--- config.mk ---
export PLATFORM = ihp-sg13g2
export DESIGN_NAME = unidade_busca_flat
export DESIGN_NICKNAME = d
export VERILOG_FILES = /design/src/rtl/unidade_busca_if.sv /design/src/rtl/unidade_busca.sv /design/src/flat_wrapper.sv
export SDC_FILE = /design/constraint.sdc
export NUM_CORES = 1
export LEC_CHECK = 0
export BUFFER_PORTS_ARGS = -buffer_cell sg13g2_buf_2
export CORE_UTILIZATION = 25
export CTS_CLUSTER_DIAMETER = 40
export DETAILED_ROUTE_END_ITERATION = 16
export PLACE_DENSITY_LB_ADDON = 0.25
export SYNTH_ARGS = -nofsm -noshare
export SYNTH_HDL_FRONTEND = slang
export SYNTH_SLANG_ARGS = --single-unit
--- constraint.sdc ---
create_clock -name clock -period 1.18 [get_ports clock]
set_input_delay 0.177 -clock clock [delete_from_list [all_inputs] [get_ports clock]]
set_output_delay 0.177 -clock clock [all_outputs]
set_load 0.005 [all_outputs]
--- src/rtl/unidade_busca_if.sv ---
// Fetch-stage bus: instruction-memory address/data plus the decode-side
// valid/ready handshake and control inputs (branch, halt).
interface unidade_busca_if #(
    parameter int LARGURA_END   = 8,
    parameter int LARGURA_INSTR = 8
);
    logic [LARGURA_END-1:0]   endereco;
    logic [LARGURA_INSTR-1:0] instrucao;
    logic [LARGURA_INSTR-1:0] instrucao_reg;
    logic [LARGURA_END-1:0]   pc_instr;
    logic                     valida;
    logic                     pronto;
    logic                     desvio;
    logic [LARGURA_END-1:0]   alvo;
    logic                     parar;
    logic                     parado;
    logic [15:0]              contador_instr;

    // master: the fetch unit itself
    modport master (
        output endereco, instrucao_reg, pc_instr, valida, parado, contador_instr,
        input  instrucao, pronto, desvio, alvo, parar
    );

    // slave: memory + decode stage + control environment
    modport slave (
        input  endereco, instrucao_reg, pc_instr, valida, parado, contador_instr,
        output instrucao, pronto, desvio, alvo, parar
    );
endinterface

--- src/rtl/unidade_busca.sv ---
// Instruction-fetch stage: issues addresses to a negedge-read instruction
// memory, registers the returned word and hands it to decode via valida/pronto.
module unidade_busca #(
    parameter int LARGURA_END   = 8,
    parameter int LARGURA_INSTR = 8,
    parameter int END_INICIAL   = 0
) (
    input  logic              clock,
    input  logic              reset,
    unidade_busca_if.master   bus
);

    typedef enum logic {
        RUN  = 1'b0,
        HALT = 1'b1
    } estado_t;

    localparam logic [LARGURA_END-1:0] END_RESET = LARGURA_END'(END_INICIAL);
    localparam logic [15:0]            CNT_MAX   = 16'hFFFF;

    estado_t                  estado;
    logic [LARGURA_END-1:0]   endereco;
    logic [LARGURA_INSTR-1:0] instrucao_reg;
    logic [LARGURA_END-1:0]   pc_instr;
    logic                     valida;
    logic                     parado;
    logic [15:0]              contador_instr;

    // Advance when the register is empty or its word is being consumed.
    logic avanca;
    assign avanca = (estado == RUN) && !bus.desvio && !bus.parar && (!valida || bus.pronto);

    logic aceita;
    assign aceita = (estado == RUN) && valida && bus.pronto;

    // NOTE: sequential state uses non-blocking assignments so every register
    // samples pre-edge values, regardless of statement order in this block.
    always_ff @(posedge clock) begin
        if (reset) begin
            estado         <= RUN;
            endereco       <= END_RESET;
            instrucao_reg  <= '0;
            pc_instr       <= '0;
            valida         <= 1'b0;
            parado         <= 1'b0;
            contador_instr <= '0;
        end else begin
            // A consumed instruction counts even when a branch or halt lands on the same edge.
            if (aceita && contador_instr != CNT_MAX)
                contador_instr <= contador_instr + 16'd1;

            case (estado)
                RUN: begin
                    if (bus.parar) begin
                        estado <= HALT;
                        parado <= 1'b1;
                        valida <= 1'b0;
                    end else if (bus.desvio) begin
                        // Word already read from the old address is dropped.
                        endereco <= bus.alvo;
                        valida   <= 1'b0;
                    end else if (avanca) begin
                        instrucao_reg <= bus.instrucao;
                        pc_instr      <= endereco;
                        valida        <= 1'b1;
                        endereco      <= endereco + 1'b1;
                    end
                end
                HALT: begin
                    // Frozen until reset.
                end
                default: estado <= HALT;
            endcase
        end
    end

    assign bus.endereco       = endereco;
    assign bus.instrucao_reg  = instrucao_reg;
    assign bus.pc_instr       = pc_instr;
    assign bus.valida         = valida;
    assign bus.parado         = parado;
    assign bus.contador_instr = contador_instr;

endmodule

--- src/flat_wrapper.sv ---
// flat-port wrapper written by rule: the top's interface ports become plain ports
module unidade_busca_flat 
#(
    parameter int LARGURA_END   = 8,
    parameter int LARGURA_INSTR = 8,
    parameter int END_INICIAL   = 0
)
  (clock, reset, bus_endereco, bus_instrucao_reg, bus_pc_instr, bus_valida, bus_parado, bus_contador_instr, bus_instrucao, bus_pronto, bus_desvio, bus_alvo, bus_parar);
  unidade_busca_if #(.LARGURA_END(LARGURA_END), .LARGURA_INSTR(LARGURA_INSTR)) bus_i ();
  input  logic clock;
  input  logic reset;
  output wire logic [$bits(bus_i.endereco)-1:0] bus_endereco;
  output wire logic [$bits(bus_i.instrucao_reg)-1:0] bus_instrucao_reg;
  output wire logic [$bits(bus_i.pc_instr)-1:0] bus_pc_instr;
  output wire logic [$bits(bus_i.valida)-1:0] bus_valida;
  output wire logic [$bits(bus_i.parado)-1:0] bus_parado;
  output wire logic [$bits(bus_i.contador_instr)-1:0] bus_contador_instr;
  input wire logic [$bits(bus_i.instrucao)-1:0] bus_instrucao;
  input wire logic [$bits(bus_i.pronto)-1:0] bus_pronto;
  input wire logic [$bits(bus_i.desvio)-1:0] bus_desvio;
  input wire logic [$bits(bus_i.alvo)-1:0] bus_alvo;
  input wire logic [$bits(bus_i.parar)-1:0] bus_parar;
  assign bus_endereco = bus_i.endereco;
  assign bus_instrucao_reg = bus_i.instrucao_reg;
  assign bus_pc_instr = bus_i.pc_instr;
  assign bus_valida = bus_i.valida;
  assign bus_parado = bus_i.parado;
  assign bus_contador_instr = bus_i.contador_instr;
  assign bus_i.instrucao = bus_instrucao;
  assign bus_i.pronto = bus_pronto;
  assign bus_i.desvio = bus_desvio;
  assign bus_i.alvo = bus_alvo;
  assign bus_i.parar = bus_parar;
  unidade_busca #(.LARGURA_END(LARGURA_END), .LARGURA_INSTR(LARGURA_INSTR), .END_INICIAL(END_INICIAL)) u_core (.clock(clock), .reset(reset), .bus(bus_i));
endmodule
==> results of run 1 <==
## metrics by stage
step	hold WS, ps	setup WS [ps]	cells	total power, µW	setup TNS [ps]
floorplan	269	35.4	297	2140	0
global placement	273	24.2	388	2230	0
detailed placement	279	-19.4	388	2230	-19.4
CTS	94.8	10.7	403	2880	0
global route	89.6	-23.4	412	2970	-35.5
finish	112	80.4	412	2840	0
## path summary, 6_finish.rpt
kind	startpoint	end	slack, ps	cells past startpoint
setup reg to reg	u_core.bus.contador_instr[5]$_SDFFE_PP0P_	u_core.bus.contador_instr[13]$_SDFFE_PP0P_	80	6
hold reg to reg	u_core.bus.parado$_SDFFE_PP0P_	u_core.bus.parado$_SDFFE_PP0P_	290	2
hold / removal	reset	u_core.bus.contador_instr[0]$_SDFFE_PP0P_	110	2
setup / recovery	u_core.bus.contador_instr[5]$_SDFFE_PP0P_	u_core.bus.contador_instr[13]$_SDFFE_PP0P_	80	6
## report_power, final
part	internal [µW]	total, µW	switching, µW
clock network	293	636	342
logic	75.8	185	109
registers	2010	2020	14.7
total	2380	2840	466
## layout make-up
| type | count | area [µm²] | area share [%] |
|---|---|---|---|
| Clock buffer | 9 | 131 | 2.43 |
| Clock inverter | 5 | 27.2 | 0.506 |
| Inverter | 9 | 49.0 | 0.911 |
| Multi-Input combinational cell | 188 | 1770 | 33.0 |
| Sequential cell | 43 | 2110 | 39.3 |
| Tie cell | 43 | 312 | 5.80 |
| Timing Repair Buffer | 115 | 973 | 18.1 |
## synth_stat cells (all sizes together), types with 2 or more instances
master / n
a22oi: 3
nor4: 6
nand3: 8
a21oi: 38
or2: 2
nor3: 14
dfrbpq: 43
a221oi: 2
nand4: 7
and2: 9
nand2b: 4
and3: 2
nand2: 39
nor2b: 7
o21ai: 13
mux2: 6
nor2: 20
and4: 5
buf: 14
inv: 9
## cell families (layout without fill, tap and decap cells)
family          Yosys count  after routing  synth area share (%)
flops                    43             43                  52.1
buf+inv                  23            138                  4.13
compound gates           57             57                  13.3
other cells               1             43                 0.179
simple gates            125            125                  27.6
mux                       6              6                  2.74
## layer usage
layer | vias to the layer above | GRT usage (%) | part of all wire, %
Metal3 | 6 | 8.27 | 47
Metal4 | 0 | 0 | 0.16
Metal1 | 1192 | - | -
Metal5 | - | 0 | 0
Metal2 | 930 | 11.0 | 53
## worst register-to-register path: stages, from the launching register on
cell	delay (ps)
dfrbpq_1	190
nand4_1	130
buf_1	100
nor4_2	160
buf_2	140
nand3_1	90
a221oi_1	140
## timing repair
action / 4_1_cts / 5_1_grt
hold buffers: 0 / 0
endpoints found under the hold margin: 0 / 0
endpoints found under the setup margin: 1 / 22
setup buffers: 1 / 9
gates resized for setup: 0 / 10
pin swaps: 1 / 4
==> reports/results.ini, run 1 <==
[logic_synthesis]
netlist-cell-type-count = 27
avgSynthCellArea_um2 = 15.9
syn_inst = 255
netlist_area_um2 = 4040
synthTopCellsByArea = dfrbpq_1, a21oi_1, nand2_1
synth_top_area_share_pct = 52.1
yosysTopAreaCell = dfrbpq_1
synth.yosys.seq_area_share_pct = 52.1
yosysWarnings = 1
synth_top_flop_cell = dfrbpq_1
ys_ff_latch = 43

[die]
die_area_um2 = 26300
core_um2 = 15800
die_x_um = 162
start_util_pct = 25.6
die_h_um = 162
rows = 33
tapCellCount = 0
io_pins = 63

[cells_and_area]
largest_reg_flops = 16
top_register = u_core.bus.contador_instr
final_nets = 430
final_core_util_pct = 34.0
n_fill_cell = 1082
fin_area_um2 = 5380
final_common_cell = buf_2
layout-drive-gt1-share_pct = 21.6
syn_to_final_growth_pct = 33.0
final_cell_mix = buf_2, buf_1, tiehi
n_antenna_cell = 0

[critical_path]
crit_fanout = 5
crit_type = register to register
crit_path_top_delay_cell = dfrbpq_1
max_stage_delay_ps = 190
cpLargestDelayFamily = simple AND/OR/NAND/NOR gates
crit_buf_inv = 2
endpoint_kind = register
cp.arrival_ps = 1190
cp-start-kind = register
path_cells = nand4_1 -> buf_1 -> nor4_2 -> buf_2 -> nand3_1 -> a221oi_1
required_ps = 1270

[clocking]
clock-sinks = 43
htreeDepth = 3
cts_buffer_depth = 2
ctsRootBufferMaster = buf_4
cts.clk_slew.worst_paths_ps = 50
cts_buffers = 9
clk_latency_ps = 230
tritoncts = built

[worst_hold_path]
hold_path.class = input port to register

[detailed_routing]
drt-initial-drc-count = 80
wirelength_um = 8970
avgRoutedWirePerCell_um = 21.8
ant_nets = 0
avgViaCountPerCell = 5.17
first_pass_iters = 4
drt-metal2-wl_um = 4750
vias = 2128
drc = 0
metal4WireLength_um = 14
wl_metal3_um = 4200

[timing]
rsz0062_at_grt = yes
drv_fanout = 0
timing.final.hold_violations = 0
drv_slew = 0
fmax_ghz = 0.909
slew_headroom_pct = 92.6
worst_pin_slew_ps = 185
min_period_over_period_pct = 93.2
period_minus_slack_ps = 1100
setup_viol = 0
fin_skew_ps = 3.17

[global_route]
grt_use_total_pct = 4.75
grt_pass1_vias = 2262
gr-total-overflow = 0
grt_max_degree = 9
antenna_found_initial = 0
grt_pass1_wl_um = 14100

[power]
powerDensity_nw_per_um2 = 529
p_leak_uw = 0.665
vdd_drop_max_mv = 10.9

[flow_run]
maxCapViolations = 0

[place]
postPlaceCellArea_um2 = 5120
dpl.hpwl_um = 7030
gp_congestion = 0.482
port_buffers = 62

[outcome]
status = completed

(Power assumes the default switching activity.)
==> run 2: changes to the inputs <==
REMOVE_ABC_BUFFERS = 1   (was unset)
==> run 2 against run 1 <==
  * First-iteration DRC count down 21%
  * Final area down 0.71%
  * Via count shrank 2.0%
  * Global-route usage rose by 0.14 points
  * Worst setup slack got worse by 5.7 ps
  * Final cell count down 2.4%
  * Critical path type unchanged
  * Largest cell class unchanged
==> reports/results.ini, run 2 (same netlist as run 1, synthesis figures left out) <==
[critical_path]
crit_path_top_delay_cell = dfrbpq_1
crit_type = register to register
critical_path.startpoint = u_core.estado$_SDFF_PP0_
max_stage_delay_ps = 190
cpLargestDelayFamily = simple AND/OR/NAND/NOR gates
path_cells = nand3b_1 -> buf_4 -> nor4_2 -> buf_8 -> buf_1 -> and4_1 -> nor3_1
crit_buf_inv = 3
crit_fanout = 8
r2r_start = u_core.estado$_SDFF_PP0_
cp.arrival_ps = 1220
cp-start-kind = register
required_ps = 1300
endpoint_kind = register

[detailed_routing]
vias = 2086
first_pass_iters = 4
drc = 0
drt-metal2-wl_um = 5370
metal4WireLength_um = 44
wl_metal3_um = 3730
avgRoutedWirePerCell_um = 22.7
avgViaCountPerCell = 5.19
wirelength_um = 9140
ant_nets = 0
drt-initial-drc-count = 63

[worst_hold_path]
hold_path.class = input port to register
hold_start = bus_instrucao[5]

[place]
port_buffers = 62
post-place-ws_ps = 36.0
place_inst = 388
gp_congestion = 0.479
dpl.hpwl_um = 7160

[cells_and_area]
layout-drive-gt1-share_pct = 21.1
largest_reg_flops = 16
finalNonFillerCells = 402
final_cell_mix = buf_2, tiehi, dfrbpq_1
final_common_cell = buf_2
final_nets = 420
syn_to_final_growth_pct = 32.1
top_register = u_core.bus.contador_instr
n_antenna_cell = 0

[power]
pwr-share-comb_pct = 6.5
p_leak_uw = 0.666
pwr-share-clk_pct = 23.0
powerDensity_nw_per_um2 = 537
seq_power_share_pct = 70.4
swShare_pct = 17.1
power.internal_uw = 2380
p_sw_uw = 490
vdd_drop_max_mv = 4.84

[flow_run]
maxCapViolations = 0

[clocking]
htreeDepth = 3
clock-sinks = 43
cts_buffers = 9
tritoncts = built
cts_buffer_depth = 2
cts.clk_slew.worst_paths_ps = 50
ctsRootBufferMaster = buf_4
ctsHoldBuffers = 0
clk_latency_ps = 240

[timing]
min_period_over_period_pct = 93.7
worst_pin_slew_ps = 244
drv_slew = 0
drv_fanout = 0
slew_headroom_pct = 90.3
setup_viol = 0
layout_setup_ws_ps = 74.7
timing.final.hold_violations = 0
fin_skew_ps = 5.27
period_minus_slack_ps = 1110
fmax_ghz = 0.905

[die]
die_x_um = 162
io_pins = 63
start_util_pct = 25.6
core_um2 = 15800
die_h_um = 162
tapCellCount = 0
rows = 33
die_area_um2 = 26300

[global_route]
grt_use_total_pct = 4.89
antenna_found_initial = 0
grt_max_degree = 9
grt_pass1_wl_um = 14500
gr-total-overflow = 0
grt_pass1_vias = 2226

[outcome]
status = completed

-- run 2: changes by cell type in the layout (fill, tap and decap cells not counted), sizes merged --
cell  change
buf      -10
-- run 2: layout make-up --
| cell class | count | area, µm² |
|---|---|---|
| flip-flops and latches | 43 | 2110 |
| inverters | 9 | 49.0 |
| clock inverters | 5 | 27.2 |
| clock buffers | 9 | 131 |
| multi-input cells | 188 | 1770 |
| fillers | 1085 | 10500 |
| tie cells | 43 | 312 |
| repair buffers | 105 | 943 |
-- run 2: layer usage --
layer,global-route usage (%),share of wire [%],vias up
Metal5,0,0,-
Metal4,0,0.48,0
Metal3,7.24,41,12
Metal2,13.0,59,901
Metal1,-,-,1173
-- run 2: worst reg2reg max path: stages (launching register included) --
cell,delay (ps)
dfrbpq_1,190
nand3b_1,110
buf_4,110
nor4_2,170
buf_8,120
buf_1,90
and4_1,150
nor3_1,40
-- run 2: timing repair --
item / CTS / global route
setup buffers: 0 / 0
endpoints found under the hold margin: 0 / 0
resized for setup: 0 / 4
setup endpoints to repair: 0 / 3
-- run 2: power by group through the flow --
stage | Clock, µW | Combinational [µW] | Sequential, µW
finish | 662 | 187 | 2020
global placement | 0 | 188 | 2050
CTS | 692 | 189 | 2020
global route | 765 | 215 | 2020
detailed placement | 0 | 189 | 2050
floorplan | 0 | 69.9 | 2050
-- run 2: worst paths after layout --
kind                                                endpoint  slack, ps  cells past startpoint
setup / recovery  u_core.bus.contador_instr[11]$_SDFFE_PP0P_         70                      7
hold / removal      u_core.bus.instrucao_reg[5]$_SDFFE_PP0P_        110                      3
setup reg to reg  u_core.bus.contador_instr[11]$_SDFFE_PP0P_         70                      7
hold reg to reg     u_core.bus.instrucao_reg[1]$_SDFFE_PP0P_        300                      2
-- run 2: stage by stage --
step	cell area, µm²	hold WS, ps	TNS [ps]	power, µW	utilization [%]
finish	5340	110	0	2870	33.8
detailed placement	5170	281	0	2240	32.7
global route	5340	76.0	-21.2	3000	33.8
floorplan	4230	230	-136	2120	-
CTS	5330	93.6	0	2900	33.7
global placement	5170	276	0	2240	32.7
